**config.mk**
```make
export PLATFORM = asap7
export DESIGN_NAME = mux_41_rr_flat
export DESIGN_NICKNAME = d
export VERILOG_FILES = /design/src/rtl/mux_41_rr_if.sv /design/src/rtl/mux_41_rr.sv /design/src/flat_wrapper.sv
export SDC_FILE = /design/constraint.sdc
export NUM_CORES = 1
export LEC_CHECK = 0
export BUFFER_PORTS_ARGS = -buffer_cell BUFx4_ASAP7_75t_R
export CAP_MARGIN = 5
export CORE_MARGIN = 1.5
export CORE_UTILIZATION = 49
export CORNER = BC
export CTS_CLUSTER_SIZE = 14
export DETAILED_ROUTE_END_ITERATION = 10
export PLACE_DENSITY = 0.82
export SLEW_MARGIN = 40
export SYNTH_ARGS = -nofsm -noshare
export SYNTH_HDL_FRONTEND = slang
export SYNTH_SLANG_ARGS = --single-unit
```
**constraint.sdc**
```tcl
# times in ps, capacitances in fF
create_clock -name clk -period 280 [get_ports clk]
set_clock_uncertainty 20 [all_clocks]
set_input_delay 56 -clock clk [delete_from_list [all_inputs] [get_ports clk]]
set_output_delay 56 -clock clk [all_outputs]
set_load 1 [all_outputs]
```
**src/rtl/mux_41_rr_if.sv**
```systemverilog
// Stream bundle for the 4-to-1 round-robin merger: four valid/ready input lanes,
// one registered output beat tagged with its source lane, plus priority status.
interface mux_41_rr_if #(
  parameter int unsigned DATA_W = 8
);
  logic [3:0]          in_valid;
  logic [4*DATA_W-1:0] in_data;
  logic [3:0]          in_ready;
  logic                out_valid;
  logic [DATA_W-1:0]   out_data;
  logic [1:0]          out_sel;
  logic                out_ready;
  logic [1:0]          rr_ptr;

  // Environment side: produces input lanes, consumes the merged stream.
  modport master (
    output in_valid,
    output in_data,
    input  in_ready,
    input  out_valid,
    input  out_data,
    input  out_sel,
    output out_ready,
    input  rr_ptr
  );

  // Merger side.
  modport slave (
    input  in_valid,
    input  in_data,
    output in_ready,
    output out_valid,
    output out_data,
    output out_sel,
    input  out_ready,
    output rr_ptr
  );
endinterface

```
**src/rtl/mux_41_rr.sv**
```systemverilog
// 4-to-1 stream merger with round-robin arbitration into a one-entry output register.
// Each beat carries its source lane index so a downstream demux can route it back.
module mux_41_rr #(
  parameter int unsigned DATA_W = 8
) (
  input logic         clk,
  input logic         rst,
  mux_41_rr_if.slave  bus
);

  logic              out_valid_q, out_valid_d;
  logic [DATA_W-1:0] out_data_q, out_data_d;
  logic [1:0]        out_sel_q, out_sel_d;
  logic [1:0]        rr_ptr_q, rr_ptr_d;

  logic              can_load;
  logic              found;
  logic [1:0]        grant;
  logic [1:0]        idx;
  logic [3:0]        ready;
  logic              xfer;
  logic [DATA_W-1:0] chan_data [4];

  always_comb begin
    for (int k = 0; k < 4; k++) begin
      chan_data[k] = bus.in_data[k*DATA_W +: DATA_W];
    end
  end

  // A stalled output register blocks every lane; a draining one can refill in the same cycle.
  assign can_load = !out_valid_q || bus.out_ready;

  // First valid lane searching upward from rr_ptr, wrapping mod 4.
  always_comb begin
    found = 1'b0;
    grant = rr_ptr_q;
    idx   = rr_ptr_q;
    for (int i = 0; i < 4; i++) begin
      idx = rr_ptr_q + 2'(i);
      if (!found && bus.in_valid[idx]) begin
        found = 1'b1;
        grant = idx;
      end
    end
  end

  always_comb begin
    ready = 4'b0000;
    if (found && can_load && !rst) begin
      ready = 4'b0001 << grant;
    end
  end

  assign xfer = |(bus.in_valid & ready);

  always_comb begin
    out_valid_d = out_valid_q;
    out_data_d  = out_data_q;
    out_sel_d   = out_sel_q;
    rr_ptr_d    = rr_ptr_q;
    if (xfer) begin
      out_valid_d = 1'b1;
      out_data_d  = chan_data[grant];
      out_sel_d   = grant;
      rr_ptr_d    = grant + 2'd1;
    end else if (out_valid_q && bus.out_ready) begin
      out_valid_d = 1'b0;
    end
  end

  always_ff @(posedge clk) begin
    if (rst) begin
      out_valid_q <= 1'b0;
      out_data_q  <= '0;
      out_sel_q   <= 2'd0;
      rr_ptr_q    <= 2'd0;
    end else begin
      out_valid_q <= out_valid_d;
      out_data_q  <= out_data_d;
      out_sel_q   <= out_sel_d;
      rr_ptr_q    <= rr_ptr_d;
    end
  end

  assign bus.in_ready  = ready;
  assign bus.out_valid = out_valid_q;
  assign bus.out_data  = out_data_q;
  assign bus.out_sel   = out_sel_q;
  assign bus.rr_ptr    = rr_ptr_q;

endmodule

```
**src/flat_wrapper.sv**
```systemverilog
// flat-port wrapper written by rule: the top's interface ports become plain ports
module mux_41_rr_flat 
#(
  parameter int unsigned DATA_W = 8
)
  (clk, rst, bus_in_valid, bus_in_data, bus_in_ready, bus_out_valid, bus_out_data, bus_out_sel, bus_out_ready, bus_rr_ptr);
  mux_41_rr_if #(.DATA_W(DATA_W)) bus_i ();
  input logic clk;
  input logic rst;
  input wire logic [$bits(bus_i.in_valid)-1:0] bus_in_valid;
  input wire logic [$bits(bus_i.in_data)-1:0] bus_in_data;
  output wire logic [$bits(bus_i.in_ready)-1:0] bus_in_ready;
  output wire logic [$bits(bus_i.out_valid)-1:0] bus_out_valid;
  output wire logic [$bits(bus_i.out_data)-1:0] bus_out_data;
  output wire logic [$bits(bus_i.out_sel)-1:0] bus_out_sel;
  input wire logic [$bits(bus_i.out_ready)-1:0] bus_out_ready;
  output wire logic [$bits(bus_i.rr_ptr)-1:0] bus_rr_ptr;
  assign bus_i.in_valid = bus_in_valid;
  assign bus_i.in_data = bus_in_data;
  assign bus_in_ready = bus_i.in_ready;
  assign bus_out_valid = bus_i.out_valid;
  assign bus_out_data = bus_i.out_data;
  assign bus_out_sel = bus_i.out_sel;
  assign bus_i.out_ready = bus_out_ready;
  assign bus_rr_ptr = bus_i.rr_ptr;
  mux_41_rr #(.DATA_W(DATA_W)) u_core (.clk(clk), .rst(rst), .bus(bus_i));
endmodule
```
# Word-level counts from Yosys, hierarchy flattened
# Index checks and enable logic that the tools add are counted.
[word_totals]
latch_bits = 0
reg_bits = 13
mem_count = 0
elab_cells = 51
ram_bits = 0
romBits = 0
[classes]
add_sub_neg = 4
muxes = 21
n_shift = 1
mul = 0
n_reduce_logical = 14
n_eq_ne = 0
n_div = 0
magnitude_cmp = 5
bitwise = 2
[op_table]
columns = ["op", "n"]
rows = [
  ["$bmux 8 s2", 1],
  ["$mux 8", 2],
  ["$lt 2x3->1 const B", 4],
  ["$mux 1", 10],
  ["$bmux 1 s2", 4],
  ["$logic_and 1x1->1", 6],
  ["$mux 2", 3],
  ["$logic_not 1->1", 5],
  ["$add 2x1->2 const B", 2],
  ["$add 2x2->2 const B", 2],
  ["$and 4x4->4", 1],
  ["$mux 4", 1],
  ["$reduce_or 4->1", 1],
  ["$shl 1x2->4 const A", 1],
  ["$ge 3x3->1 const B", 1],
  ["$not 2->3", 1],
  ["$reduce_bool 2->1", 1],
  ["$logic_or 1x1->1", 1],
]

# Logic depth before layout (Yosys ltp)
# Gate-level depths: netlist (run 1).
[depth]
depth_word = 18
depth_mapped = 8

# Worst setup path after synthesis (run 1)
# No wires, ideal clock.
[synth_timing]
kind = "in2out"
from = "input bus_in_valid[2]"
to = "output bus_in_ready[0]"
t_arrival_ps = 179.6
n_path_buf = 1
path_stages = 6
path_slack_ps = 24.4
required_ps = 204.0
cell_sequence = "BUFx6f OR4x1 OA211x2 INVx2 NOR2x2 AND2x2"
[synth_between]
elab_chain_cells = 15
[synth_lines]
columns = ["item", "line_no", "source"]
rows = [
  ["from (decl)", "flat_wrapper.sv:10", "input wire logic [$bits(bus_i.in_valid)-1:0] bus_in_valid;"],
  ["$bmux 1 s2", "mux_41_rr.sv:40", "if (!found && bus.in_valid[idx]) begin"],
  ["$mux 1 (implied by the code)", "mux_41_rr.sv:40", ""],
  ["$mux 1", "mux_41_rr.sv:40", ""],
  ["$logic_not 1->1", "mux_41_rr.sv:40", ""],
  ["$logic_and 1x1->1", "mux_41_rr.sv:40", ""],
  ["$mux 1", "mux_41_rr.sv:40", ""],
  ["$logic_not 1->1", "mux_41_rr.sv:40", ""],
  ["$logic_and 1x1->1", "mux_41_rr.sv:40", ""],
  ["$mux 1", "mux_41_rr.sv:40", ""],
  ["$logic_not 1->1", "mux_41_rr.sv:40", ""],
  ["$logic_and 1x1->1", "mux_41_rr.sv:40", ""],
  ["$mux 1", "mux_41_rr.sv:40", ""],
  ["$logic_and 1x1->1 (2 in series)", "mux_41_rr.sv:49", "if (found && can_load && !rst) begin"],
  ["$mux 4 *", "mux_41_rr.sv:49", ""],
  ["to (decl)", "flat_wrapper.sv:12", "output wire logic [$bits(bus_i.in_ready)-1:0] bus_in_ready;"],
]
# Every way passes the cells marked *; elsewhere a longest branch is shown, timed or not. The select of a mux whose other input is x is not followed.

# Worst setup path after layout (run 1)
[layout_timing]
from = "input bus_in_valid[0]"
to = "output bus_in_ready[1]"
# Same word-level chain as after synthesis.

==> results of run 1 <==
-- what timing repair did --
action / CTS / global route
gates cloned: 0 / 0
resized for setup: 1 / 0
setup buffers: 0 / 1
endpoints found under the setup margin: 2 / 2
-- routing by layer --
metal	wire, um	up-vias
M7	0	-
M6	0	0
M5	37	0
M4	31	37
M3	184	83
M2	140	671
M1	-	582
-- registers in the layout (all words and copies together) (netlist names) --
register and cells:
u_core.bus.rr_ptr 2, u_core.bus.out_valid 1, u_core.bus.out_sel 2, u_core.bus.out_data 8
-- path summary, 6_finish.rpt --
path	startpoint	end	slack [ps]	depth (start not counted)
max	bus_in_valid[0]	bus_in_ready[1]	5	7
min	u_core.bus.out_sel[0]$_SDFFE_PP0P_	u_core.bus.out_sel[0]$_SDFFE_PP0P_	17	1
max reg2reg	u_core.bus.rr_ptr[0]$_SDFFE_PP0P_	u_core.bus.out_data[3]$_SDFFE_PP0P_	44	6
min reg2reg	u_core.bus.out_sel[0]$_SDFFE_PP0P_	u_core.bus.out_sel[0]$_SDFFE_PP0P_	17	1
-- power breakdown --
part / total, uW / internal (uW) / switching (uW)
clock network: 42.2 / 19.0 / 23.2
registers: 96.1 / 87.3 / 8.76
logic: 142 / 77.0 / 65.3
total: 281 / 183 / 97.3
-- through the flow --
| stage | worst slack, ps | hold slack, ps | total power (uW) | area [sq um] | std cells |
|---|---|---|---|---|---|
| 2_1_floorplan | 24.4 | 14.6 | 194 | 16.4 | 143 |
| 3_3_place_gp | 9.63 | 16.2 | 238 | 22.5 | 234 |
| 3_5_place_dp | 6.04 | 16.9 | 241 | 22.5 | 234 |
| 4_1_cts | 5.72 | 17.1 | 281 | 22.8 | 238 |
| 5_1_grt | 1.99 | 18.5 | 290 | 22.9 | 239 |
| 6_report | 4.66 | 17.2 | 281 | 22.9 | 239 |
-- worst max-delay path, stage by stage --
cell and delay [ps]:
BUFx4 20, OR4x1 30, OA211x2 33, INVx2 14
NOR2x2 11, AND2x2 16, BUFx4 18
-- cell type report --
type	instances	area (sq um)	share of cell area, %
Inverter	41	1.85	8.08
Sequential cell	13	3.81	16.6
Tap cell	40	1.17	5.09
Multi-Input combinational cell	79	9.52	41.5
Clock buffer	4	0.292	1.27
Timing Repair Buffer	62	6.28	27.4
-- layout by cell type (no fill, tap or decap) --
cell type,n
DFFHQNx2,1
AOI221x1,2
OR4x1,1
BUFx2,4
DFFHQNx1,12
OR2x2,1
AO21x1,2
AND3x1,2
BUFx6f,1
BUFx3,6
AND2x2,2
OAI21x1,1
AOI21x1,3
NOR2x2,2
NOR3x1,1
INVx2,1
BUFx4,55
NAND2x1,17
OA21x2,3
AND2x4,1
OR3x4,4
INVx4,1
AO221x2,8
INVx1,39
OA211x2,2
OAI22x1,18
NOR2x1,2
XNOR2x1,1
OR3x1,6
-- cell families (layout without fill, tap and decap cells) --
| family | Yosys count | count (layout) | synth area share (%) |
|---|---|---|---|
| AO/OA/AOI/OAI | 39 | 39 | 33.6 |
| XOR/XNOR | 1 | 1 | 1.07 |
| buffers and inverters | 51 | 107 | 18.7 |
| flip-flops | 13 | 13 | 23.2 |
| AND/OR/NAND/NOR | 39 | 39 | 23.5 |
==> impl_results.md, run 1 <==
- Status: completed
- VDD IR max: 8720 uV
- Setup TNS: 0 ps
- Fin. Hold Viols: 0
- Total number of vias: 1373
- Antenna cells: 0
- GR Util M3: 12.8%
- Clock Sinks: 13
- Vias in the first global route: 1490
- Tightest Hold Check Type: reg2reg
- DR iter-0 viols: 19
- CP Class: in2out
- Top FF cell, synth: DFFHQNx1
- Wirelength, routed: 395 um
- Area leader, netlist: DFFHQNx1
- GRT Max-Usage Layer: M2
- IO Pins: 56
- RSZ-0062 raised after global routing: no
- CP arrival: 199 ps
- M4 GRT Util: 1.81%
- CTS clk-pin slew, worst paths: 18 ps
- Initial Util: 53.0%
- Count of cell types in the netlist: 28
- Final nets: 239
- Crit Path Max Fanout: 6
- DIE AREA: 77.1 sq um
- Critical path required time: 204 ps
- Max Clk Rate: 3630 MHz
- Synth top area cells: DFFHQNx1 23%, OAI22x1 16%, INVx1 10%
- Sequential area share after synthesis: 23.2%
- Most frequent cell after synthesis: INVx1
- Area fraction of the dominant cell type after synthesis: 23.2%
- Share of cells above drive strength 1: 46.2%
- DRC Markers: 0
- Cell area after synthesis: 16.4 sq um
- Routed Antenna Nets: 0
- Clock Tree Root: BUFx2
- Router iterations before antenna repair: 3
- Warning count from the yosys run: 1
- Syn_area_per_cell: 0.114 sq um
- Slew HR: 75.7%
- Largest net degree at the start of global routing: 19
- Synth top cells by count: 39 x INVx1, 18 x OAI22x1, 17 x NAND2x1
- Max Root-Sink Buffers: 2
- Max cap viols: 0
- # fillers: 194
- Endpoints failing setup: 0
- GR Util M2: 12.9%
- Port Buffer Count: 55
- Final Cycle Share: 98.3%
- Critical path capture point type: output port
- Post-synthesis cell count: 143
- Worst-Skew Late Latency: 31 ps
- Worst setup SP type: input port
- Leak pwr: 0.0137 uW
- Min Tclk post-route: 275 ps
- Die height: 8.78 um
- Vias per inst: 5.74
- Remaining global-route overflow: 0
- First-pass GRT wire length: 649 um
- CTS tree: done
- Area Growth Syn to Fin: 40.0%
- Post-DP HPWL: 347 um
- Final GP Congestion: 0.469
- Final slew viol count: 0
- Die X: 8.78 um
- Syn nets: 182
- Wire length per cell: 1.65 um
- Core Area: 30.9 sq um
- Hold_buf cts: 0
- Least-Margin Pin Slew: 77.9 ps
- Tot GR Track Use: 6.48%
- Final core utilization: 74.2%
- Power Density: 12200 nW/um^2
- CTS H-Tree Depth: 1
- Num CTS Buffers: 3
- Row cnt: 20
- Async set-reset flop share out of synthesis: 0%
- FF+latch count, synth: 13
Power figures use the tool's default switching activity.
==> inputs of run 2 (changes only) <==
- BUFFER_PORTS_ARGS: -buffer_cell BUFx4_ASAP7_75t_R -> -buffer_cell BUFx2_ASAP7_75t_R
==> run 2 against run 1 <==
Compared with the run above: core utilization decreased by 5.0 points; largest cell class unchanged; maximum frequency increased by 2.3%; first-iteration DRC count grew to 3.2 times the previous value; sequential power about the same; clock power increased by 49%; largest power group unchanged; via count increased by 2.5%; final cell count fell by 0.42%.
==> impl_results.md, run 2 (synthesized netlist as in run 1, its figures left out) <==
- Status: completed (unchanged)
- Clock Sinks: 13 (unchanged)
- Initial Util: 53.0% (unchanged)
- Tightest Hold Check Type: reg2reg (unchanged)
- Routed Antenna Nets: 0 (unchanged)
- WHS Endpoint: u_core.bus.out_sel[0]$_SDFFE_PP0P_ (unchanged)
- Crit Path Max Fanout: 7 (was 6)
- CP Class: reg2out (was in2out)
- Power Density: 13300 nW/um^2 (was 12200 nW/um^2)
- Critical Path Max Stage Delay: 56 ps (was 33 ps)
- RSZ-0062 raised after global routing: no (unchanged)
- Least-Margin Pin Slew: 78.8 ps (was 77.9 ps)
- Slew HR: 75.4% (was 75.7%)
- Fin. Hold Viols: 0 (unchanged)
- RR Startpoint: u_core.bus.rr_ptr[0]$_SDFFE_PP0P_ (unchanged)
- Hold_sp: u_core.bus.out_sel[0]$_SDFFE_PP0P_ (unchanged)
- CP arrival: 193 ps (was 199 ps)
- Worst path slowest cell: DFFHQNx2 (was OA211x2)
- Wire length per cell: 1.61 um (was 1.65 um)
- Port Buffer Count: 55 (unchanged)
- Worst setup SP type: flip-flop (was input port)
- R2R cell count: 6 (unchanged)
- Leak pwr: 0.0121 uW (was 0.0137 uW)
- Max reg flops: 8 (unchanged)
- Sequential Area: 3.81 sq um (unchanged)
- Worst-Skew Late Latency: 31 ps (about the same)
- Num CTS Buffers: 3 (unchanged)
- Die height: 8.78 um (unchanged)
- Hold path depth: 1 (unchanged)
- Total number of vias: 1407 (was 1373)
- Final Cycle Share: 96.2% (was 98.3%)
- Share of cells above drive strength 1: 46.0% (was 46.2%)
- Max Clk Rate: 3710 MHz (was 3630 MHz)
- Hold_buf cts: 0 (unchanged)
- CTS clk-pin slew, worst paths: 18 ps (about the same)
- Buf+Inv Stages, Crit Path: 1 (was 3)
- Most common cell after layout, fill and taps aside: BUFx2 (was BUFx4)
- Area Growth Syn to Fin: 30.6% (was 40.0%)
- Critical path capture point type: output port (unchanged)
- DR iter-0 viols: 61 (was 19)
- Core Area: 30.9 sq um (unchanged)
- Dpl cell area: 20.9 sq um (was 22.5 sq um)
- CTS H-Tree Depth: 1 (unchanged)
- DIE AREA: 77.1 sq um (unchanged)
- Router iterations before antenna repair: 2 (was 3)
- Remaining global-route overflow: 0 (unchanged)
- Final nets: 238 (was 239)
- Endpoints failing setup: 0 (unchanged)
- IO Pins: 56 (unchanged)
- Clock Tree Root: BUFx2 (unchanged)
- CTS tree: done (unchanged)
- DRC Markers: 0 (unchanged)
- Post-DP HPWL: 336 um (was 347 um)
- Final core utilization: 69.2% (was 74.2%)
- Setup TNS: 0 ps (unchanged)
- Tot GR Track Use: 6.05% (was 6.48%)
- Most frequent cells in the layout: 58 x BUFx2, 39 x INVx1, 18 x OAI22x1 (was 55 x BUFx4, 39 x INVx1, 18 x OAI22x1)
- Antenna cells: 0 (unchanged)
- Max Root-Sink Buffers: 2 (unchanged)
- Max cap viols: 0 (unchanged)
- Crit-path cells: AOI21x1, OA211x2, AOI21x1, NOR2x2, AND2x2, BUFx2 (was BUFx4, OR4x1, OA211x2, INVx2, NOR2x2, AND2x2, BUFx4)
- # fillers: 169 (was 194)
- Final GP Congestion: 0.484 (was 0.469)
- Largest net degree at the start of global routing: 19 (unchanged)
- Critical path required time: 204 ps (about the same)
- Min Tclk post-route: 269 ps (was 275 ps)
- Die X: 8.78 um (unchanged)
- VDD IR max: 9180 uV (was 8720 uV)
- CP delay by family, top: compound AO/OA/AOI/OAI gates (was simple AND/OR/NAND/NOR gates)
- R2R Setup Slk: 54 ps (was 44 ps)
- Cell mode on critical path: AOI21x1 (was BUFx4)
- Row cnt: 20 (unchanged)
- Vias per inst: 5.91 (was 5.74)
- Final slew viol count: 0 (unchanged)
- Multi-input gate area: 9.52 sq um (unchanged)
- Vias in the first global route: 1392 (was 1490)
- Finished Cell Area: 21.4 sq um (was 22.9 sq um)
- First-pass GRT wire length: 618 um (was 649 um)
- Wirelength, routed: 382 um (was 395 um)
- Reg-to-reg critical path endpoint: u_core.bus.out_data[3]$_SDFFE_PP0P_ (unchanged)
[run 2: changes by cell type in the layout (fill, tap and decap cells not counted)]
cell,before,now
BUFx3,6,5
BUFx4,55,0
BUFx2,4,58
BUFx12,0,1
[run 2: repair_timing]
item / CTS / global route
endpoints found under the hold margin: 0 / 0
setup buffers: 0 / 0
resized for setup: 0 / 1
setup endpoints to repair: 0 / 2
[run 2: report_power, final]
part	switching, uW	internal, uW	leakage (uW)
registers	8.67	87.2	0.00212
clock network	24.3	38.4	0.000359
logic	65.4	61.1	0.00962
total	98.4	187	0.0121
[run 2: final cells by class]
class / instances / share of cell area (%)
timing repair buffer: 61 / 21.5
sequential: 13 / 17.8
inverter: 41 / 8.66
multi-input combinational: 79 / 44.5
tap: 40 / 5.45
clock buffer: 4 / 2.11
[run 2: metal layers]
layer	track usage, %	wire, um
M3	11.0	172
M4	1.65	32
M6	0	0
M7	0	0
M5	4.05	37
M2	13.1	140
[run 2: worst max-delay path by stage]
stage	startpoint	slack [ps]	to	cells past startpoint
2_1_floorplan	bus_in_valid[2]	24	bus_in_ready[0]	6
3_3_place_gp	bus_in_valid[2]	16	bus_in_ready[3]	6
3_5_place_dp	bus_in_valid[2]	12	bus_in_ready[2]	6
4_1_cts	u_core.bus.rr_ptr[0]$_SDFFE_PP0P_	6	bus_in_ready[2]	4
5_1_grt	u_core.bus.rr_ptr[1]$_SDFFE_PP0P_	5	bus_in_ready[0]	7
6_report	u_core.bus.rr_ptr[0]$_SDFFE_PP0P_	11	bus_in_ready[1]	6
[run 2: per-stage QoR]
stage | setup slack (ps) | instances | hold WS (ps) | total power (uW)
finish | 10.8 | 238 | 16.2 | 285
global placement | 15.5 | 234 | 16.7 | 224
global route | 5.09 | 238 | 16.9 | 293
CTS | 6.09 | 238 | 16.0 | 286
floorplan | 24.4 | 143 | 14.6 | 194
detailed placement | 11.9 | 234 | 15.9 | 225
